[config.mk]
export PLATFORM = asap7
export DESIGN_NAME = sd_cmd_resp_rx
export DESIGN_NICKNAME = d
export VERILOG_FILES = /design/src/rtl/sd_cmd_resp_rx.sv
export SDC_FILE = /design/constraint.sdc
export NUM_CORES = 1
export LEC_CHECK = 0
export BUFFER_PORTS_ARGS = -buffer_cell BUFx2_ASAP7_75t_R
export CAP_MARGIN = 0
export CORE_MARGIN = 0.5
export CORE_UTILIZATION = 55
export CORNER = TC
export DETAILED_ROUTE_END_ITERATION = 10
export GPL_TIMING_DRIVEN = 0
export HOLD_SLACK_MARGIN = 12.0
export PLACE_DENSITY_LB_ADDON = 0.08
export SLEW_MARGIN = 20
export SYNTH_ARGS = -nofsm -noshare
export SYNTH_HDL_FRONTEND = slang
export SYNTH_SLANG_ARGS = --single-unit
[constraint.sdc]
# times in ps, capacitances in fF
create_clock -name clk -period 300 [get_ports clk]
set_input_delay 60 -clock clk [delete_from_list [all_inputs] [get_ports clk]]
set_output_delay 60 -clock clk [all_outputs]
set_load 5 [all_outputs]
[src/rtl/sd_cmd_resp_rx.sv]
// sd_cmd_resp_rx
//
// Captures the 48-bit response an SD card returns on the CMD line after the
// command sender releases it. The receiver is armed by a one-cycle START and
// hunts for the start bit on rising edges of the SD clock. Once the start bit
// arrives it shifts in the rest of the frame while running CRC7 over the first
// 40 bits. The receiver then reports one of two outcomes:
//   - the captured word together with CRC/framing status, or
//   - a timeout, if the card stays silent for TIMEOUT_EDGES SD clock edges.
//
// Ports
//   clk        system clock, all logic on its rising edge
//   rst        synchronous reset, active-high
//   sd_clk_in  SD clock level produced by the command sender
//   cmd_in     CMD pad level (pulled up, idles at 1)
//   start      one-cycle pulse that arms the receiver
//   check_crc  1 = verify CRC7, 0 = ignore it (R3 carries all ones)
//   busy       high from an accepted start until the result pulse
//   resp_data  captured response, bit 47 is the first bit on the wire
//   resp_valid one-cycle pulse, a full frame was captured
//   crc_err    CRC7 mismatch, valid with resp_valid and held afterwards
//   frame_err  transmission bit not 0 or end bit not 1, held like crc_err
//   timeout    one-cycle pulse, the card stayed silent for the whole window

module sd_cmd_resp_rx #(
    parameter int TIMEOUT_EDGES = 64
) (
    input  logic        clk,
    input  logic        rst,
    input  logic        sd_clk_in,
    input  logic        cmd_in,
    input  logic        start,
    input  logic        check_crc,
    output logic        busy,
    output logic [47:0] resp_data,
    output logic        resp_valid,
    output logic        crc_err,
    output logic        frame_err,
    output logic        timeout
);

    localparam int EDGE_W = $clog2(TIMEOUT_EDGES + 1);
    localparam logic [EDGE_W-1:0] EDGE_MAX  = '1;
    localparam logic [EDGE_W-1:0] EDGE_LAST = EDGE_W'(TIMEOUT_EDGES - 1);

    typedef enum logic [1:0] {
        IDLE,
        WAIT_START,
        SHIFT,
        DONE
    } state_t;

    state_t            state, state_next;
    logic              sd_clk_q;
    logic              sample_edge;
    logic [EDGE_W-1:0] edge_cnt, edge_cnt_next;
    logic [5:0]        bit_cnt, bit_cnt_next;
    logic [46:0]       shift_reg, shift_reg_next;
    logic [6:0]        crc, crc_next;
    logic              check_crc_q, check_crc_next;
    logic [47:0]       resp_data_next;
    logic              resp_valid_next;
    logic              crc_err_next;
    logic              frame_err_next;
    logic              timeout_next;
    logic [47:0]       word;
    logic              crc_fb;
    logic [6:0]        crc_step;

    // A sample edge is a rising edge of the SD clock as seen through one
    // register stage; cmd_in is only looked at on those cycles.
    assign sample_edge = sd_clk_in & ~sd_clk_q;

    // The word as it would look with the current cmd_in shifted in, and the
    // CRC7 (x^7 + x^3 + 1) state after absorbing that same bit.
    assign word     = {shift_reg, cmd_in};
    assign crc_fb   = crc[6] ^ cmd_in;
    assign crc_step = {crc[5:0], 1'b0} ^ (crc_fb ? 7'h09 : 7'h00);

    assign busy = (state != IDLE);

    // Next-state and datapath logic. Results are registered on the cycle
    // that samples the 48th bit so they are visible during DONE, which makes
    // resp_valid appear exactly one cycle after the last sample. A start that
    // lands on the timeout pulse cycle is dropped so the pulse is never
    // followed by a silent re-arm.
    always_comb begin
        state_next      = state;
        edge_cnt_next   = edge_cnt;
        bit_cnt_next    = bit_cnt;
        shift_reg_next  = shift_reg;
        crc_next        = crc;
        check_crc_next  = check_crc_q;
        resp_data_next  = resp_data;
        resp_valid_next = 1'b0;
        crc_err_next    = crc_err;
        frame_err_next  = frame_err;
        timeout_next    = 1'b0;

        case (state)
            IDLE: begin
                if (start && !timeout) begin
                    state_next     = WAIT_START;
                    edge_cnt_next  = '0;
                    bit_cnt_next   = '0;
                    shift_reg_next = '0;
                    crc_next       = '0;
                    check_crc_next = check_crc;
                end
            end

            WAIT_START: begin
                if (sample_edge) begin
                    if (!cmd_in) begin
                        shift_reg_next = word[46:0];
                        crc_next       = crc_step;
                        bit_cnt_next   = 6'd1;
                        state_next     = SHIFT;
                    end else begin
                        if (edge_cnt != EDGE_MAX) begin
                            edge_cnt_next = edge_cnt + 1'b1;
                        end
                        if (edge_cnt >= EDGE_LAST) begin
                            timeout_next = 1'b1;
                            state_next   = IDLE;
                        end
                    end
                end
            end

            SHIFT: begin
                if (sample_edge) begin
                    shift_reg_next = word[46:0];
                    // CRC covers bits 47..8, i.e. the first 40 bits received
                    if (bit_cnt < 6'd40) begin
                        crc_next = crc_step;
                    end
                    if (bit_cnt != 6'd63) begin
                        bit_cnt_next = bit_cnt + 6'd1;
                    end
                    if (bit_cnt == 6'd47) begin
                        state_next      = DONE;
                        resp_data_next  = word;
                        resp_valid_next = 1'b1;
                        frame_err_next  = word[46] | ~word[0];
                        crc_err_next    = check_crc_q & (crc != word[7:1]);
                    end
                end
            end

            DONE: begin
                state_next = IDLE;
            end

            default: begin
                state_next = IDLE;
            end
        endcase
    end

    // State and output registers; reset clears everything, including any
    // frame in flight, without producing a pulse.
    always_ff @(posedge clk) begin
        if (rst) begin
            state       <= IDLE;
            sd_clk_q    <= 1'b0;
            edge_cnt    <= '0;
            bit_cnt     <= '0;
            shift_reg   <= '0;
            crc         <= '0;
            check_crc_q <= 1'b0;
            resp_data   <= '0;
            resp_valid  <= 1'b0;
            crc_err     <= 1'b0;
            frame_err   <= 1'b0;
            timeout     <= 1'b0;
        end else begin
            state       <= state_next;
            sd_clk_q    <= sd_clk_in;
            edge_cnt    <= edge_cnt_next;
            bit_cnt     <= bit_cnt_next;
            shift_reg   <= shift_reg_next;
            crc         <= crc_next;
            check_crc_q <= check_crc_next;
            resp_data   <= resp_data_next;
            resp_valid  <= resp_valid_next;
            crc_err     <= crc_err_next;
            frame_err   <= frame_err_next;
            timeout     <= timeout_next;
        end
    end

endmodule

==> impl_metrics.json, run 1 <==
{
  "place.port_buffers": 57,
  "worst_hold_path_type": "in2reg",
  "dpl.hpwl_mm": 1.02,
  "drv_slew": 0,
  "grt_max_degree": 17,
  "post_synth_num_cell_types": 33,
  "num_rows": 44,
  "worst_slew_pin_slew_ps": 71.0,
  "cts.path.max_buffers": 2,
  "timing_hold_violations_final": 0,
  "die_height_microns": 13.1,
  "syn-num-nets": 608,
  "power.net_switching_uw": 402,
  "arrival_ps": 363,
  "drt_first_pass_iters": 4,
  "diodes": 0,
  "seq_area_frac_synth": 0.445,
  "worst_setup_hold_path_clk_slew_ps": 14,
  "grtUsagem4": 0.0282,
  "first_global_vias": 5155,
  "io-pin-count": 59,
  "final-seq-area_sq_um": 35.9,
  "synth_flop_cell": "DFFHQNx1",
  "cts_max_level": 4,
  "report.final.setup_viol": 0,
  "status": "finished, final reports clean",
  "largest_register_ffs": 48,
  "p_int_uw": 907,
  "max_freq_ghz": 3.40,
  "critical-path-top-delay-family": "simple AND/OR/NAND/NOR gates",
  "finalWorstPathRequiredPeriod_ps": 294,
  "grt_first_pass_wirelength_mm": 2.34,
  "power_frac_comb": 0.235,
  "path_common_cell": "BUFx12f",
  "worstPathCellList": "OR4x1 -> OR3x2 -> NOR3x2 -> BUFx6f -> BUFx12f -> BUFx12f -> OA211x2",
  "syn-cell-area_sq_um": 80.5,
  "fin_worst_skew_ps": 4.80,
  "max_cap_viol_count": 0,
  "power_density_nw_per_um2": 14000,
  "synthesis.yosys.warnings": 1,
  "global_route.overflow_total": 0,
  "vdd_ir_drop_max_mv": 4.34,
  "critical-path-slowest-cell": "DFFHQNx1",
  "drcViolationCount": 0,
  "layout.cells.most_common": "DFFHQNx1",
  "gp_congestion": 0.523,
  "finalSetupTns_ps": 0,
  "synth.avg_cell_area_sq_um": 0.134,
  "dieArea_sq_um": 172,
  "final_antenna_net_count": 0,
  "gr-usage-all-layers": 0.109,
  "synth_top_area_frac": 0.445,
  "dieWidth_microns": 13.1,
  "num_clock_sinks": 123,
  "netlist.top_cell.by_area": "DFFHQNx1",
  "rsz_0062_raised_after_global_routing": "yes",
  "min_period_over_period": 0.981,
  "clockPowerShare": 0.377,
  "final_wirelength_mm": 1.45,
  "initialDrtViolationCount": 69,
  "final_util": 0.656,
  "viasPerCell": 7.02,
  "cp-start-kind": "register",
  "globalRoutem3Util": 0.218,
  "wl_per_cell_microns": 1.83,
  "worstPathMaxFanout": 10,
  "worst_setup_path_end_kind": "register",
  "route.vias.total": 5573,
  "synth_seq_cells": 123,
  "stdcell_area_sq_um": 93.8,
  "cts_tree": "done",
  "ys_async_sr_fraction": 0,
  "area_growth_from_synthesis_to_layout_pct": 16.5,
  "yosys-top-cells-area": "DFFHQNx1 (45%), OA211x2 (7.4%), AO21x1 (7.0%)",
  "number_of_nets_in_the_final_layout": 701,
  "grt_busiest_layer": "M2",
  "cts-root-buf": "BUFx4",
  "cpPeakStageDelay_ps": 62,
  "count_of_fill_cells_added_during_filler_insertion": 743,
  "final_layout_size_suffix_gt1_frac": 0.336,
  "placed_cell_area_sq_um": 87.3,
  "effective_utilization_at_floorplan": 0.563,
  "final_cell_mix": "DFFHQNx1 (123), BUFx2 (86), INVx1 (69)",
  "cts_inserted_buffers": 17,
  "max-slew-margin-rel": 0.778,
  "insertion_delay_ps": 82,
  "synth_cells": 602,
  "worstPathRequired_ps": 368,
  "sequentialPowerShare": 0.389,
  "static-leakage-power_nw": 96.2,
  "setup.worst_path.class": "reg2reg",
  "grtUsagem2": 0.251,
  "cp.buffers_inverters": 3,
  "switching_share": 0.307,
  "fp.coreArea_sq_um": 143,
  "multi_input_comb_area_sq_um": 37.1,
  "whs_ps": 17.1
}
## worst register-to-register path, stage by stage, from the launching register on
cell and delay [ps]:
DFFHQNx1 62, OR4x1 52, OR3x2 47, NOR3x2 27, BUFx6f 26, BUFx12f 19, BUFx12f 19, OA211x2 28
## metal layers
layer,vias up,routed length (microns),share of wire
M2,3017,594,0.41
M7,-,0,0
M5,0,35,0.024
M1,2247,-,-
M4,53,91,0.063
M3,256,730,0.50
M6,0,0,0
## kinds of logic (layout without fill, tap and decap cells)
| kind of cell | count (synthesis) | in the layout | share of synthesized area |
|---|---|---|---|
| AOI/OAI and AO/OA | 186 | 186 | 0.250 |
| xor gates and xnor gates | 11 | 11 | 0.0219 |
| buffers and inverters | 115 | 219 | 0.0945 |
| DFF | 123 | 123 | 0.445 |
| and+or+nand+nor | 167 | 167 | 0.189 |
## power groups by stage
stage | clock network [mW] | logic, mW | registers (mW)
after floorplan | 0 | 0.243 | 0.524
after global placement | 0 | 0.283 | 0.525
after detailed placement | 0 | 0.285 | 0.525
after CTS | 0.496 | 0.293 | 0.509
after global routing | 0.514 | 0.320 | 0.508
final | 0.493 | 0.307 | 0.509
## synth_stat cells, types with 5 or more instances
cell      instances
AND4x1            6
AOI21x1          48
XOR2x2            9
NOR2x1           13
AO32x1            5
BUFx6f            6
AO21x1           64
BUFx2            31
DFFHQNx1        123
NAND2x1          55
OR4x1             6
OR3x1            53
AND3x1           14
OA211x2          51
OA21x2            7
AND2x2           11
INVx1            69
## stage by stage
stage	worst slack (ps)	instances	power (mW)
2_1_floorplan	15.0	602	0.767
3_3_place_gp	-8.87	747	0.808
3_5_place_dp	-11.0	747	0.810
4_1_cts	1.27	780	1.30
5_1_grt	-1.46	794	1.34
6_report	5.56	794	1.31
## area by class of cell
class                      instances  area share
buffer                            45      0.0496
clock buffer                      25      0.0472
clock inverter                     5     0.00388
inverter                          70      0.0328
multi-input combinational        364       0.396
sequential                       123       0.382
tap                               88      0.0273
timing repair buffer              74      0.0614
## timing repair
action	in CTS	in global routing
setup buffers	2	13
pin swaps	1	2
endpoints found under the hold margin	1	0
endpoints found under the setup margin	76	84
resized for setup	1	5
hold buffers	1	0
cloned	0	1
## worst paths after layout
path	slack, ps	from	endpoint	depth (start not counted)
setup / recovery	6	bit_cnt[2]$_SDFFE_PP0P_	resp_data[6]$_SDFFE_PP0P_	7
hold / removal	17	check_crc	check_crc_q$_SDFFE_PP0P_	3
setup reg to reg	6	bit_cnt[2]$_SDFFE_PP0P_	resp_data[6]$_SDFFE_PP0P_	7
hold reg to reg	63	bit_cnt[3]$_SDFFE_PP0P_	bit_cnt[3]$_SDFFE_PP0P_	1
(Power assumes the default switching activity.)
==> run 2: changes to the inputs <==
--- a/config.mk
+++ b/config.mk
@@ -13,7 +13,7 @@
 export DETAILED_ROUTE_END_ITERATION = 10
 export GPL_TIMING_DRIVEN = 0
 export HOLD_SLACK_MARGIN = 12.0
-export PLACE_DENSITY_LB_ADDON = 0.08
+export PLACE_DENSITY = 0.76
 export SLEW_MARGIN = 20
 export SYNTH_ARGS = -nofsm -noshare
 export SYNTH_HDL_FRONTEND = slang
==> impl_metrics.json, run 2 (synthesis results as in run 1) <==
{
  "total_power_mw": 1.33,
  "multi_input_comb_area_sq_um": 37.2,
  "dieArea_sq_um": 172,
  "rsz_0062_raised_after_global_routing": "no",
  "effective_utilization_at_floorplan": 0.563,
  "timing_hold_violations_final": 0,
  "max_freq_ghz": 3.43,
  "clockPowerShare": 0.383,
  "worstPathMaxFanout": 10,
  "static-leakage-power_nw": 96.0,
  "arrival_ps": 358,
  "viasPerCell": 7.16,
  "finalSetupTns_ps": 0,
  "detail_route.wirelength.m2_microns": 586,
  "count_of_fill_cells_added_during_filler_insertion": 728,
  "worstPathCellList": "BUFx3 -> INVx2 -> AND2x2 -> NOR2x2 -> BUFx2 -> OR3x1 -> AOI21x1",
  "setup.worst_path.class": "reg2reg",
  "largest_register_ffs": 48,
  "cpPeakStageDelay_ps": 63,
  "fin_worst_skew_ps": 4.81,
  "stdcell_area_sq_um": 93.9,
  "fp.coreArea_sq_um": 143,
  "placed_cell_area_sq_um": 87.3,
  "ff2ff_path_depth": 7,
  "final_wirelength_mm": 1.45,
  "drv_slew": 0,
  "dr_wl_m3_microns": 707,
  "critical-path-slowest-cell": "DFFHQNx1",
  "gr-usage-all-layers": 0.108,
  "die_height_microns": 13.1,
  "dieWidth_microns": 13.1,
  "global_route.overflow_total": 0,
  "area_growth_from_synthesis_to_layout_pct": 16.6,
  "grt_max_degree": 17,
  "m4WireLength_microns": 111,
  "numPlacedInstances": 747,
  "dpl.hpwl_mm": 1.03,
  "max_cap_viol_count": 0,
  "cts_max_level": 4,
  "power_frac_comb": 0.234,
  "finalWorstPathRequiredPeriod_ps": 291,
  "final_antenna_net_count": 0,
  "num_clock_sinks": 123,
  "setup_crit_start": "state[0]$_SDFFE_PP0P_",
  "gp_congestion": 0.536,
  "worst_setup_hold_path_clk_slew_ps": 14,
  "post_layout_nonfiller_instances": 794,
  "whs_ps": 16.8,
  "cts.path.max_buffers": 2,
  "io-pin-count": 59,
  "route.vias.total": 5684,
  "final_layout_size_suffix_gt1_frac": 0.337,
  "layout.cells.most_common": "DFFHQNx1",
  "cts-root-buf": "BUFx4",
  "cp-start-kind": "register",
  "final_util": 0.657,
  "setup.reg_to_reg.worst_slack_ps": 9,
  "worst_slew_pin_slew_ps": 72.2,
  "number_of_nets_in_the_final_layout": 699,
  "status": "finished, final reports clean",
  "grt_first_pass_wirelength_mm": 2.34,
  "top_layer": "M5",
  "switching_share": 0.304,
  "worstSetupEndpoint": "shift_reg[24]$_SDFFE_PP0P_",
  "drcViolationCount": 0,
  "crit-reg2reg-capture": "shift_reg[24]$_SDFFE_PP0P_",
  "wl_per_cell_microns": 1.83,
  "drt_first_pass_iters": 2,
  "place.port_buffers": 57,
  "r2r-start": "state[0]$_SDFFE_PP0P_",
  "num_rows": 44,
  "vdd_ir_drop_max_mv": 4.24,
  "p_int_uw": 925,
  "power.net_switching_uw": 404,
  "initialDrtViolationCount": 133,
  "pre_cts_slack_ps": -7.60,
  "cts_inserted_buffers": 17,
  "max-slew-margin-rel": 0.774,
  "first_global_vias": 5144,
  "worst_hold_path_type": "in2reg",
  "worst_setup_path_end_kind": "register",
  "power_density_nw_per_um2": 14100,
  "worst_slack_ps": 8.73,
  "worstPathRequired_ps": 367,
  "diodes": 0,
  "cts_tree": "done",
  "report.final.setup_viol": 0,
  "insertion_delay_ps": 83,
  "final-seq-area_sq_um": 35.9,
  "sequentialPowerShare": 0.383,
  "min_period_over_period": 0.971,
  "final_cell_mix": "DFFHQNx1 (123), BUFx2 (90), INVx1 (69)"
}
==> run 2: power groups by stage <==
| stage | clock network [mW] | logic [mW] | registers [mW] |
|---|---|---|---|
| detailed placement | 0 | 0.285 | 0.525 |
| finish | 0.509 | 0.311 | 0.509 |
| global route | 0.527 | 0.325 | 0.508 |
| floorplan | 0 | 0.243 | 0.524 |
| CTS | 0.512 | 0.296 | 0.509 |
| global placement | 0 | 0.281 | 0.525 |
==> run 2: layer usage <==
layer | track usage | up-vias
M7 | 0 | -
M4 | 0.0306 | 58
M3 | 0.209 | 306
M2 | 0.252 | 3075
M5 | 0.0381 | 0
M1 | - | 2245
M6 | 0 | 0
==> run 2: area by class of cell <==
cell class,count,share of cell area
Tap cell,88,0.0273
Sequential cell,123,0.382
Clock buffer,28,0.0504
Buffer,45,0.0492
Timing Repair Buffer,72,0.0596
Clock inverter,4,0.00310
Inverter,70,0.0327
Multi-Input combinational cell,364,0.396
==> run 2: worst min-delay path by stage <==
| stage | start | end | slack [ps] | cells after the start |
|---|---|---|---|---|
| after global routing | check_crc | check_crc_q$_SDFFE_PP0P_ | 14 | 3 |
| after detailed placement | frame_err$_SDFFE_PP0P_ | frame_err$_SDFFE_PP0P_ | 59 | 1 |
| after CTS | check_crc | check_crc_q$_SDFFE_PP0P_ | 14 | 3 |
| after floorplan | frame_err$_SDFFE_PP0P_ | frame_err$_SDFFE_PP0P_ | 56 | 1 |
| final | check_crc | check_crc_q$_SDFFE_PP0P_ | 17 | 3 |
| after global placement | frame_err$_SDFFE_PP0P_ | frame_err$_SDFFE_PP0P_ | 60 | 1 |
==> run 2: timing repair <==
action                                 CTS  global route
setup buffers                            3            10
pin swaps                                1             2
setup endpoints to repair               70            81
resized for setup                        1             5
gates cloned                             0             1
endpoints found under the hold margin    1             0
hold buffers                             1             0
==> run 2: critical path, delay by kind of cell, from the launching register on <==
family	cells	cell delay [ps]
DFF	1	63
and+or+nand+nor	3	103
buffers and inverters	3	93
AOI/OAI and AO/OA	1	13
